<file path="src/rtl/sprite_locator.sv">
// sprite_locator: double-buffered sprite object table and per-pixel hit search.
// Optional collision counter enabled with macro SPRITE_COLLISION_EN.
module sprite_locator #(
  parameter int NUM_SPRITES = 8,
  parameter int SCALE_SHIFT = 1,
  parameter int H_ACTIVE    = 640,
  parameter int V_ACTIVE    = 480
) (
  input  logic        i_Clk,
  input  logic        i_Reset,
  input  logic        i_wr_en,
  input  logic [3:0]  i_wr_slot,
  input  logic [9:0]  i_wr_x,
  input  logic [9:0]  i_wr_y,
  input  logic [5:0]  i_wr_num,
  input  logic        i_wr_vis,
  input  logic [9:0]  i_column,
  input  logic [9:0]  i_row,
  output logic [5:0]  o_sprite_num,
  output logic [2:0]  o_row_num,
  output logic [2:0]  o_col_num,
  output logic        o_hit,
  output logic        o_pending,
  output logic [15:0] o_collisions
);

  localparam logic [9:0] LP_S = 10'(8 << SCALE_SHIFT);
  localparam logic [9:0] LP_H = 10'(H_ACTIVE);
  localparam logic [9:0] LP_V = 10'(V_ACTIVE);
  localparam logic [4:0] LP_N = 5'(NUM_SPRITES);

  logic [9:0] r_pend_x   [NUM_SPRITES];
  logic [9:0] r_pend_y   [NUM_SPRITES];
  logic [5:0] r_pend_num [NUM_SPRITES];
  logic       r_pend_vis [NUM_SPRITES];
  logic [9:0] r_act_x    [NUM_SPRITES];
  logic [9:0] r_act_y    [NUM_SPRITES];
  logic [5:0] r_act_num  [NUM_SPRITES];
  logic       r_act_vis  [NUM_SPRITES];

  logic       r_pending;
  logic [5:0] r_sprite_num;
  logic [2:0] r_row_num;
  logic [2:0] r_col_num;
  logic       r_hit1;
  logic       r_hit2;

  logic       w_wr;
  logic       w_commit;
  logic       w_area;
  logic       w_hit;
  logic [5:0] w_num;
  logic [2:0] w_row;
  logic [2:0] w_col;
  logic [9:0] w_kdx;
  logic [9:0] w_kdy;
`ifdef SPRITE_COLLISION_EN
  logic       w_multi;
  logic [15:0] r_coll_cnt;
  logic [15:0] r_collisions;
`endif

  assign w_wr     = i_wr_en && ({1'b0, i_wr_slot} < LP_N);
  assign w_commit = (i_column == 10'd0) && (i_row == LP_V);
  assign w_area   = (i_column < LP_H) && (i_row < LP_V);

  // Search slots high to low so the lowest-numbered hit is the last one kept.
  always_comb begin
    w_hit = 1'b0;
    w_num = '0;
    w_row = '0;
    w_col = '0;
    w_kdx = '0;
    w_kdy = '0;
`ifdef SPRITE_COLLISION_EN
    w_multi = 1'b0;
`endif
    for (int k = NUM_SPRITES - 1; k >= 0; k--) begin
      w_kdx = i_column - r_act_x[k];
      w_kdy = i_row - r_act_y[k];
      if (r_act_vis[k] && (w_kdx < LP_S) && (w_kdy < LP_S) && w_area) begin
`ifdef SPRITE_COLLISION_EN
        if (w_hit) w_multi = 1'b1;
`endif
        w_hit = 1'b1;
        w_num = r_act_num[k];
        w_row = w_kdy[SCALE_SHIFT+2 -: 3];
        w_col = w_kdx[SCALE_SHIFT+2 -: 3];
      end
    end
  end

  // Pending table takes writes; active table is copied from it only at vblank start.
  always_ff @(posedge i_Clk) begin
    if (i_Reset) begin
      for (int k = 0; k < NUM_SPRITES; k++) begin
        r_pend_x[k]   <= '0;
        r_pend_y[k]   <= '0;
        r_pend_num[k] <= '0;
        r_pend_vis[k] <= 1'b0;
        r_act_x[k]    <= '0;
        r_act_y[k]    <= '0;
        r_act_num[k]  <= '0;
        r_act_vis[k]  <= 1'b0;
      end
      r_pending <= 1'b0;
    end else begin
      for (int k = 0; k < NUM_SPRITES; k++) begin
        if (w_commit) begin
          r_act_x[k]   <= r_pend_x[k];
          r_act_y[k]   <= r_pend_y[k];
          r_act_num[k] <= r_pend_num[k];
          r_act_vis[k] <= r_pend_vis[k];
        end
        if (w_wr && (i_wr_slot == 4'(k))) begin
          r_pend_x[k]   <= i_wr_x;
          r_pend_y[k]   <= i_wr_y;
          r_pend_num[k] <= i_wr_num;
          r_pend_vis[k] <= i_wr_vis;
        end
      end
      if (w_wr)
        r_pending <= 1'b1;
      else if (w_commit)
        r_pending <= 1'b0;
    end
  end

  // Stage 1 registers the ROM address, stage 2 delays the hit to match ROM output.
  always_ff @(posedge i_Clk) begin
    if (i_Reset) begin
      r_sprite_num <= '0;
      r_row_num    <= '0;
      r_col_num    <= '0;
      r_hit1       <= 1'b0;
      r_hit2       <= 1'b0;
    end else begin
      r_sprite_num <= w_num;
      r_row_num    <= w_row;
      r_col_num    <= w_col;
      r_hit1       <= w_hit;
      r_hit2       <= r_hit1;
    end
  end

`ifdef SPRITE_COLLISION_EN
  // Saturating per-frame overlap count, published and cleared at vblank start.
  always_ff @(posedge i_Clk) begin
    if (i_Reset) begin
      r_coll_cnt   <= '0;
      r_collisions <= '0;
    end else if (w_commit) begin
      r_collisions <= r_coll_cnt;
      r_coll_cnt   <= '0;
    end else if (w_multi && (r_coll_cnt != 16'hFFFF)) begin
      r_coll_cnt <= r_coll_cnt + 16'd1;
    end
  end

  assign o_collisions = r_collisions;
`else
  assign o_collisions = '0;
`endif

  assign o_sprite_num = r_sprite_num;
  assign o_row_num    = r_row_num;
  assign o_col_num    = r_col_num;
  assign o_hit        = r_hit2;
  assign o_pending    = r_pending;

endmodule

</file>
<file path="config.mk">
export PLATFORM = ihp-sg13g2
export DESIGN_NAME = sprite_locator
export DESIGN_NICKNAME = d
export VERILOG_FILES = /design/src/rtl/sprite_locator.sv
export SDC_FILE = /design/constraint.sdc
export NUM_CORES = 1
export LEC_CHECK = 0
export BUFFER_PORTS_ARGS = -buffer_cell sg13g2_buf_2
export CAP_MARGIN = 20
export CORE_UTILIZATION = 45
export CTS_CLUSTER_SIZE = 6
export DETAILED_ROUTE_END_ITERATION = 10
export PLACE_DENSITY_LB_ADDON = 0.05
export SLEW_MARGIN = 25
export SYNTH_ARGS = -nofsm -noshare
export SYNTH_HDL_FRONTEND = slang
export SYNTH_SLANG_ARGS = --single-unit
</file>
<file path="constraint.sdc">
create_clock -name i_Clk -period 2.4 [get_ports i_Clk]
set_input_delay 0.24 -clock i_Clk [delete_from_list [all_inputs] [get_ports i_Clk]]
set_output_delay 0.24 -clock i_Clk [all_outputs]
set_load 0.005 [all_outputs]
</file>
==> reports/qor.csv, run 1 <==
metric,value,unit
status,"complete, but fails checks",
failing checks,"max-fanout violations, negative setup slack",
most used cell along the critical path,buf_1,
Setup CP Type,primary input to flip-flop,
ANT nets after route,0,
area growth from synthesis to final layout,22.2,%
number of global-route vias before repair,26600,
synthesized area per cell,14.0,um2
"commonest non-fill, non-tap cell in the layout",nand2_1,
crit path max fanout,8,
Clock Skew,0.0345,ns
maximum clock path buffer count,3,
# DRC,0,
Iter 0 DRT Violations,1773,
Total GRT Usage,0.124,
Post-Layout Inst Area,62100,um2
share of layout cells above drive strength 1,0.0929,
Power Density,316,nW/um2
io pins,84,
critical path startpoint,i_column[0],
Worst R2R End,o_row_num[1]$_SDFF_PP0_,
VDD IR-drop max,0.0141,V
die width,371,um
max-fanout violation count,1,
fmax,0.407,GHz
drt total wl,133,mm
Final Max Tran Viols,0,
Final Setup Violations,3,
DPL Wire Length,108,mm
initial antenna violation count,0,
Crit path arrival time,2.68,ns
die area,138000,um2
RSZ-0062 raised after global routing,yes,
Fin Setup TNS,-0.101,ns
Fin. Hold Viols,0,
Vias,27300,
Site Rows,88,
cells on worst reg2reg path,16,
Placed Area,57000,um2
Hold Crit Class,primary input to flip-flop,
core area,112000,um2
leak pwr,3380,nW
Clock Pin Slew Worst Setup and Hold Paths,0.02,ns
dominant synthesized flop cell,dfrbpq_1,
Synth cell types,42,
post-synthesis cell area,50800,um2
global-route wire length before repair,196,mm
clk sinks,447,
sequential fraction of the synthesis area,0.431,
max_cap viols,0,
crit path to,o_row_num[1]$_SDFF_PP0_,
CTS Buf Count,92,
Seq cells post-synth,447,
slowest CP cell,nor3_1,
Initial Util,0.455,
clock root buffer,buf_16,
Final WS setup,-0.0541,ns
global route total overflow,0,
"commonest cells after routing, fill and taps aside","983 x nand2_1, 559 x buf_1, 447 x tiehi, 432 x dfrbpq_1, 366 x a21oi_1",
Slew @ Worst Pin,0.596,ns
total power,19.6,mW
Worst-Skew Late Latency,0.36,ns
area of the multi-input gates,24900,um2
crit path capture type,flip-flop,
CP Data Required Time,2.63,ns
die height,371,um
H-tree depth,4,
Tapcell Cnt,0,
Reg-to-Reg Start,r_act_y[1][21]$_SDFFCE_PP0P_,
RD Place Congestion,0.516,
Yosys warning total,1,
Register Area,21900,um2
fin crit period,2.45,ns
fin util,0.556,
nets,4647,
"reg-to-reg slack, setup",-0.02,ns
largest net degree at the start of global routing,17,
PortBufs,67,
startpoint types,primary input,
first-pass detailed-route iteration total,5,
Worst path max stage delay,0.20,ns
via density per instance,5.95,
# fillers,6430,
period utilization,1.02,
WL/cell,29.0,um
CP cell instances,buf_2 > buf_1 > buf_1 > nand2b_2 > a221oi_1 > buf_1 > nor4_2 > nor4_1 > nor3_1 > or4_1 > and3_1 > nand4_1 > buf_2 > buf_8 > buf_1 > buf_2 > o21ai_1 > a21o_1 > a221oi_1 > o21ai_1,
Relative slew margins,0.762,
Mapped Cells,3633,
ANT cells,0,
CTS tree,built,
-- through the flow --
| stage | worst slack [ns] | std cells | hold slack [ns] |
|---|---|---|---|
| after floorplan | 0.213 | 4094 | 0.246 |
| after global placement | -0.243 | 4462 | 0.285 |
| after detailed placement | -0.319 | 4463 | 0.289 |
| after CTS | 0.00486 | 4562 | 0.00901 |
| after global routing | -0.178 | 4597 | 0.00392 |
| final | -0.0541 | 4597 | 0.0898 |
-- critical path: cells and delay by family --
family / cells / cell delay [ns]
AO/OA/AOI/OAI: 5 / 0.48
buffers and inverters: 8 / 0.88
AND/OR/NAND/NOR: 7 / 1.06
-- cell usage after synthesis, types with 47 or more instances --
| cell type | count | area (um2) |
|---|---|---|
| nor2b_1 | 87 | 789 |
| nand3_1 | 62 | 562 |
| a21oi_1 | 373 | 3380 |
| nor3_1 | 59 | 535 |
| nand2_1 | 984 | 7140 |
| inv_1 | 102 | 555 |
| nor4_1 | 47 | 512 |
| xnor2_1 | 84 | 1220 |
| dfrbpq_1 | 447 | 21900 |
| nand2b_1 | 114 | 1030 |
| buf_1 | 279 | 2020 |
| o21ai_1 | 302 | 2740 |
| and2_1 | 51 | 463 |
| a221oi_1 | 61 | 885 |
| nor2_1 | 147 | 1070 |
-- cell families (layout without fill, tap and decap cells) --
group,after synthesis,in the layout,share of synthesized area
mux,35,35,0.0129
flops,447,447,0.431
other cells,2,463,0.000286
buf+inv,492,995,0.0846
compound gates,797,797,0.153
simple gates,1735,1735,0.283
xor+xnor,125,125,0.0357
-- layer usage --
layer / wire (um) / vias to the layer above / global-route usage
Metal1: - / 13900 / -
Metal2: 67800 / 12600 / 0.301
Metal3: 59300 / 906 / 0.202
Metal4: 6330 / 2 / 0.00260
Metal5: 62 / - / 0
-- power breakdown --
| group | total, mW | internal [mW] | switching (mW) |
|---|---|---|---|
| logic | 0.899 | 0.299 | 0.600 |
| registers | 10.2 | 10.2 | 0.0169 |
| clock network | 8.53 | 5.88 | 2.64 |
| total | 19.6 | 16.3 | 3.26 |
-- repair_timing --
action,in CTS,in global routing
pin swaps,6,66
setup buffers,1,41
resized for setup,3,78
setup endpoints to repair,12,13
hold buffers,0,0
-- registers in the layout (all words and copies together) (netlist names), 6 cells and up --
name	cells
r_pend_num	48
r_act_y	80
r_pend_x	80
r_act_x	80
r_act_num	48
r_act_vis	8
r_pend_y	80
r_pend_vis	8
o_sprite_num	6
-- cell type report --
type | instances | area share
tie cells | 463 | 0.0541
inverters | 104 | 0.00923
multi-input cells | 2692 | 0.401
flip-flops and latches | 447 | 0.353
repair buffers | 793 | 0.111
clock buffers | 98 | 0.0712
-- worst min path at each step --
stage / from / end / slack [ns] / depth (start not counted)
2_1_floorplan: r_hit1$_SDFF_PP0_ / o_hit$_SDFF_PP0_ / 0.25 / 1
3_3_place_gp: r_pend_num[0][12]$_SDFFCE_PN0P_ / r_act_num[0][12]$_SDFFCE_PN0P_ / 0.28 / 2
3_5_place_dp: r_act_num[0][23]$_SDFFCE_PN0P_ / r_act_num[0][23]$_SDFFCE_PN0P_ / 0.29 / 2
4_1_cts: i_Reset / o_pending$_SDFFE_PP0P_ / 0.009 / 2
5_1_grt: i_wr_y[3] / r_pend_y[0][3]$_SDFFCE_PN0P_ / 0.004 / 3
6_report: i_Reset / o_pending$_SDFFE_PP0P_ / 0.09 / 2
Power figures use the tool's default switching activity.
==> inputs of run 2 (changes only) <==
--- a/config.mk
+++ b/config.mk
@@ -6,7 +6,7 @@
 export NUM_CORES = 1
 export LEC_CHECK = 0
 export BUFFER_PORTS_ARGS = -buffer_cell sg13g2_buf_2
-export CAP_MARGIN = 20
+export CAP_MARGIN = 15
 export CORE_UTILIZATION = 45
 export CTS_CLUSTER_SIZE = 6
 export DETAILED_ROUTE_END_ITERATION = 10
==> constraint.sdc (replaced) <==
create_clock -name i_Clk -period 2.9 [get_ports i_Clk]
set_input_delay 0.29 -clock i_Clk [delete_from_list [all_inputs] [get_ports i_Clk]]
set_output_delay 0.29 -clock i_Clk [all_outputs]
set_load 0.005 [all_outputs]
==> reports/qor.csv, run 2 (same netlist as run 1, synthesis figures left out) <==
metric,value,unit,change
H-tree depth,4,,unchanged
cts hold-fix bufs,0,,unchanged
global route total overflow,0,,unchanged
Comb power frac,0.041,,-0.005
Min Hold Slack,0.111,ns,+0.0216 ns
largest net degree at the start of global routing,17,,unchanged
PortBufs,67,,unchanged
die height,371,um,unchanged
switching share of power,0.166,,-0.000581
Worst-Skew Late Latency,0.34,ns,-0.02 ns
area growth from synthesis to final layout,14.8,%,
Fin. Hold Viols,0,,unchanged
via density per instance,6.08,,+2.2%
Clock Power Share,0.437,,+0.002
first-pass detailed-route iteration total,5,,unchanged
Hold Crit Class,primary input to flip-flop,,
leak pwr,3570,nW,+5.4%
Clock Pin Slew Worst Setup and Hold Paths,0.03,ns,about the same
"commonest cells after routing, fill and taps aside","984 x nand2_1, 447 x dfrbpq_1, 447 x tiehi, 373 x a21oi_1, 323 x buf_1",,
Initial Util,0.455,,unchanged
WL/cell,30.1,um,+3.7%
VDD IR-drop max,0.00882,V,-38%
Pint,13.5,mW,-18%
cells on worst reg2reg path,14,,-2
ANT nets after route,0,,unchanged
die area,138000,um2,unchanged
global-route wire length before repair,187,mm,-4.3%
RD Place Congestion,0.510,,-1.1%
crit path max fanout,8,,unchanged
clk sinks,447,,unchanged
Setup CP Type,flip-flop to flip-flop,,
failing checks,max-fanout violations,,
RSZ-0062 raised after global routing,no,,
core area,112000,um2,unchanged
Clock Skew,0.0140,ns,-0.0205 ns
fin crit period,2.69,ns,
status,"complete, but fails checks",,
clock root buffer,buf_16,,
Total GRT Usage,0.119,,-0.00530
ANT cells,0,,unchanged
Final Setup Violations,0,,-3
nets,4296,,-7.6%
"commonest non-fill, non-tap cell in the layout",nand2_1,,
CTS Buf Count,92,,unchanged
maximum clock path buffer count,3,,unchanged
drt total wl,128,mm,-4.2%
CP Data Required Time,3.10,ns,+0.47 ns
io pins,84,,unchanged
Hold Crit Depth,2,,unchanged
Vias,25800,,-5.6%
CTS tree,built,,
Psw,2.68,mW,-18%
startpoint types,flip-flop,,
period utilization,0.929,,
number of global-route vias before repair,25400,,-4.6%
max_cap viols,0,,unchanged
die width,371,um,unchanged
Tapcell Cnt,0,,unchanged
fmax,0.371,GHz,
Final Max Tran Viols,0,,unchanged
postcts setup bufs,0,,-1
initial antenna violation count,0,,unchanged
Slew @ Worst Pin,0.811,ns,+0.215 ns
# DRC,0,,unchanged
Relative slew margins,0.677,,-0.0856
DPL Wire Length,103,mm,-4.4%
Iter 0 DRT Violations,1617,,-8.8%
crit path capture type,flip-flop,,
Non-Filler Instances,4246,,-7.6%
Site Rows,88,,unchanged
sequential share of power,0.521,,+0.002
max-fanout violation count,1,,unchanged
Crit path arrival time,2.89,ns,+0.21 ns
dpl cells,4148,,-7.1%
Power Density,277,nW/um2,-12%
share of layout cells above drive strength 1,0.0593,,-0.0335
run 2: per-layer routing:
layer | GRT usage | up-vias | wire length (um)
Metal1 | - | 13100 | -
Metal2 | 0.281 | 11900 | 64400
Metal3 | 0.194 | 781 | 57500
Metal4 | 0.00779 | 10 | 5920
Metal5 | 0 | - | 117
run 2: stage by stage:
stage               cell area, um2  worst slack (ns)   util  power [mW]  setup TNS (ns)
finish                       58300             0.206  0.523        16.2               0
floorplan                    54200             0.663      -        8.95               0
CTS                          58300             0.156  0.523        16.2               0
global placement             53900            0.0441  0.483        9.12               0
global route                 58300             0.108  0.523        16.5               0
detailed placement           53900           -0.0326  0.483        9.13         -0.0552
run 2: area by class of cell:
cell class / instances / area (um2)
fill: 6564 / 53300
multi-input combinational: 2692 / 24600
sequential: 447 / 21900
clock buffer: 98 / 4420
timing repair buffer: 442 / 3470
tie: 463 / 3360
inverter: 104 / 570
run 2: repair_timing:
action / in CTS / in global routing
endpoints found under the hold margin: 0 / 0
setup endpoints to repair: 0 / 5
resized for setup: 0 / 1
run 2: worst max-delay path: stages (launching register included):
cell and delay (ns):
dfrbpq_1 0.21, inv_1 0.10, a221oi_1 0.47, nor3_1 0.22, nand4_1 0.08, nand4_1 0.16, nor4_1 0.17, nand4_1 0.22
buf_1 0.14, buf_2 0.14, nor2_1 0.08, a221oi_1 0.09, a221oi_1 0.21, o21ai_1 0.12, a221oi_1 0.15
run 2: path summary, 6_finish.rpt:
path	start	slack (ns)	end
setup / recovery	r_act_x[1][12]$_SDFFCE_PN0P_	0.21	o_col_num[1]$_SDFF_PP0_
hold / removal	i_Reset	0.11	o_pending$_SDFFE_PP0P_
setup reg to reg	r_act_x[1][12]$_SDFFCE_PN0P_	0.21	o_col_num[1]$_SDFF_PP0_
hold reg to reg	r_pend_num[0][45]$_DFFE_PP_	0.29	r_act_num[1][21]$_SDFFCE_PP0P_
run 2: power by group through the flow:
| stage | registers (mW) | logic (mW) | clock network, mW |
|---|---|---|---|
| final | 8.42 | 0.664 | 7.07 |
| after global routing | 8.42 | 0.736 | 7.34 |
| after CTS | 8.42 | 0.651 | 7.10 |
| after detailed placement | 8.48 | 0.649 | 0 |
| after global placement | 8.48 | 0.638 | 0 |
| after floorplan | 8.48 | 0.473 | 0 |
==> inputs of run 3 (changes only) <==
--- a/config.mk
+++ b/config.mk
@@ -5,12 +5,14 @@
 export SDC_FILE = /design/constraint.sdc
 export NUM_CORES = 1
 export LEC_CHECK = 0
+export ABC_AREA = 1
 export BUFFER_PORTS_ARGS = -buffer_cell sg13g2_buf_2
 export CAP_MARGIN = 15
 export CORE_UTILIZATION = 45
 export CTS_CLUSTER_SIZE = 6
 export DETAILED_ROUTE_END_ITERATION = 10
-export PLACE_DENSITY_LB_ADDON = 0.05
+export MAX_ROUTING_LAYER = Metal4
+export PLACE_DENSITY_LB_ADDON = 0.12
 export SLEW_MARGIN = 25
 export SYNTH_ARGS = -nofsm -noshare
 export SYNTH_HDL_FRONTEND = slang
==> reports/qor.csv, run 3 <==
metric,value,unit,change
crit path max fanout,8,,unchanged
dominant synthesized flop cell,dfrbpq_1,,
post_cts resized,0,,unchanged
"top cells by area, synth","dfrbpq_1 50%, o21ai_1 11%, nand2_1 9.0%",,
Setup CP Type,primary input to flip-flop,,
Post-Layout Inst Area,51500,um2,-12%
crit path capture type,flip-flop,,
worst path buffer plus inverter count,4,,+1
cts hold-fix bufs,0,,unchanged
ANT cells,0,,unchanged
initial antenna violation count,0,,unchanged
area growth from synthesis to final layout,18.0,%,
maximum clock path buffer count,3,,unchanged
die area,120000,um2,-13%
Setup WS pre-CTS,0.0502,ns,+0.0828 ns
global-route wire length before repair,152,mm,-19%
drt total wl,103,mm,-20%
fmax,0.390,GHz,+4.9%
Power Density,315,nW/um2,+14%
clk sinks,447,,unchanged
Crit path arrival time,2.77,ns,-0.12 ns
Final Setup Violations,0,,unchanged
max_cap viols,0,,unchanged
first-pass detailed-route iteration total,7,,+2
via density per instance,5.62,,-7.6%
period utilization,0.885,,-0.0437
fin util,0.535,,+0.0119
"commonest cells after routing, fill and taps aside","544 x nand2_1, 509 x o21ai_1, 447 x dfrbpq_1, 447 x tiehi, 317 x inv_1",,
CTS tree,built,,
Tapcell Cnt,0,,unchanged
core area,96400,um2,-14%
Vias,20000,,-22%
top-count cell post-synth,nand2_1,,
Initial Util,0.453,,-0.00236
Hold Crit Class,primary input to flip-flop,,
Clock Skew,0.00898,ns,-0.00500 ns
share of layout cells above drive strength 1,0.107,,+0.0476
status,"complete, but fails checks",,
Slew @ Worst Pin,0.805,ns,-0.00608 ns
Hold Crit Depth,3,,+1
hold path start,i_wr_x[4],,
WL/cell,28.9,um,-4.1%
Worst path max stage delay,0.21,ns,-0.26 ns
RSZ-0062 raised after global routing,no,,
max-fanout violation count,1,,unchanged
hold endpoint,r_pend_x[1][24]$_DFFE_PP_,,
Yosys warning total,1,,unchanged
leak pwr,3050,nW,-14%
ANT nets after route,0,,unchanged
Iter 0 DRT Violations,1247,,-23%
Clock Pin Slew Worst Setup and Hold Paths,0.02,ns,about the same
"reg-to-reg slack, setup",0.34,ns,+0.13 ns
failing checks,max-fanout violations,,
CP cell instances,buf_2 > buf_1 > nor2_1 > nand2b_2 > o21ai_1 > nand2_2 > o21ai_1 > nand2_2 > nand2_2 > o21ai_1 > nor2_2 > nor2b_2 > nand2b_1 > o21ai_1 > nand2_2 > o21ai_1 > and2_1 > nor4_2 > nand2_2 > inv_4 > buf_1 > nand3_1 > a21oi_2,,
total power,16.2,mW,+0.59%
cell family with most CP delay,simple AND/OR/NAND/NOR gates,,
slowest CP cell,o21ai_1,,
DPL Wire Length,82.2,mm,-21%
CTS Buf Count,92,,unchanged
synthesized area per cell,15.1,um2,+7.7%
"commonest non-fill, non-tap cell in the layout",nand2_1,,
die width,347,um,-6.6%
Total GRT Usage,0.154,,+0.0351
largest net degree at the start of global routing,17,,unchanged
sequential fraction of the synthesis area,0.501,,+0.0705
# fillers,5568,,-15%
VDD IR-drop max,0.0143,V,+63%
global route total overflow,0,,unchanged
Placed Area,47100,um2,-13%
share of the synthesized area in the top cell type,0.501,,+0.0705
nets,3611,,-16%
post-synthesis cell area,43700,um2,-14%
Worst R2R End,o_row_num[0]$_SDFF_PP0_,,
RD Place Congestion,0.616,,+21%
io pins,84,,unchanged
fin crit period,2.57,ns,-0.127 ns
Worst-Skew Late Latency,0.34,ns,about the same
# DRC,0,,unchanged
Fin. Hold Viols,0,,unchanged
number of global-route vias before repair,20500,,-19%
Final Max Tran Viols,0,,unchanged
postcts setup bufs,0,,unchanged
Site Rows,82,,-6.8%
largest area contributor in the netlist,dfrbpq_1,,
Seq cells post-synth,447,,unchanged
Fin Setup TNS,0,ns,unchanged
Reg-to-Reg Start,r_act_y[0][0]$_SDFFCE_PN0P_,,
cells on worst reg2reg path,22,,+8
die height,347,um,-6.6%
Synth cell types,37,,-12%
startpoint types,primary input,,
H-tree depth,4,,unchanged
PortBufs,67,,unchanged
CP Data Required Time,3.10,ns,about the same
Mapped Cells,2899,,-20%
Commonest cells post-synth,"544 x nand2_1, 509 x o21ai_1, 447 x dfrbpq_1",,
Final WS setup,0.333,ns,+0.127 ns
Relative slew margins,0.679,,+0.00242
clock root buffer,buf_16,,
## run 3: kinds of logic (layout without fill, tap and decap cells)
kind of cell	after synthesis	after routing	synth area share
AO/OA/AOI/OAI	607	607	0.130
other	2	463	0.000332
flip-flops	447	447	0.501
buffers and inverters	517	718	0.0953
AND/OR/NAND/NOR	1168	1168	0.221
XOR/XNOR	158	158	0.0525
## run 3: cell type report
cell class	instances	area (um2)	share of cell area
Multi-Input combinational cell	1933	17600	0.342
Sequential cell	447	21900	0.425
Timing Repair Buffer	283	2340	0.0454
Clock buffer	98	4420	0.0858
Inverter	337	1920	0.0372
Tie cell	463	3360	0.0652
## run 3: worst max path at each step
stage / start / endpoint / slack (ns) / cells after the start
floorplan: i_column[1] / o_col_num[0]$_SDFF_PP0_ / 0.76 / 26
CTS: r_act_y[0][0]$_SDFFCE_PN0P_ / o_row_num[0]$_SDFF_PP0_ / 0.36 / 22
detailed placement: i_row[0] / o_row_num[0]$_SDFF_PP0_ / 0.05 / 23
global route: r_act_y[0][0]$_SDFFCE_PN0P_ / o_row_num[0]$_SDFF_PP0_ / 0.09 / 22
global placement: i_row[0] / o_row_num[0]$_SDFF_PP0_ / 0.07 / 22
finish: i_row[0] / o_row_num[0]$_SDFF_PP0_ / 0.33 / 23
## run 3: where the power goes
| part | internal [mW] | switching (mW) |
|---|---|---|
| sequential | 8.46 | 0.0196 |
| clock | 4.87 | 2.15 |
| combinational | 0.206 | 0.538 |
| total | 13.5 | 2.70 |
## run 3: per-stage QoR
| step | instances | hold slack [ns] |
|---|---|---|
| floorplan | 3360 | 0.246 |
| global placement | 3463 | 0.260 |
| detailed placement | 3463 | 0.257 |
| CTS | 3561 | 0.0845 |
| global route | 3561 | 0.0784 |
| finish | 3561 | 0.144 |
## run 3: worst reg2reg max path: stages, from the launching register on
cell and delay (ns):
dfrbpq_1 0.17, inv_1 0.04, nor2_1 0.09, nand2b_2 0.12, o21ai_1 0.10, nand2_2 0.05, o21ai_1 0.12, nand2_2 0.07
nand2_2 0.07, o21ai_1 0.21, nor2_2 0.08, nor2b_2 0.06, nand2b_1 0.08, o21ai_1 0.10, nand2_2 0.05, o21ai_1 0.07
and2_1 0.10, nor4_2 0.14, nand2_2 0.16, inv_4 0.07, buf_1 0.21, nand3_1 0.19, a21oi_2 0.09
## run 3: layer usage
metal / routed length (um) / share of wire / vias up / GRT usage
Metal1: - / - / 10400 / -
Metal2: 52200 / 0.51 / 9150 / 0.271
Metal3: 45700 / 0.44 / 508 / 0.180
Metal4: 4940 / 0.048 / 0 / 0.00350
Metal5: 0 / 0 / - / -
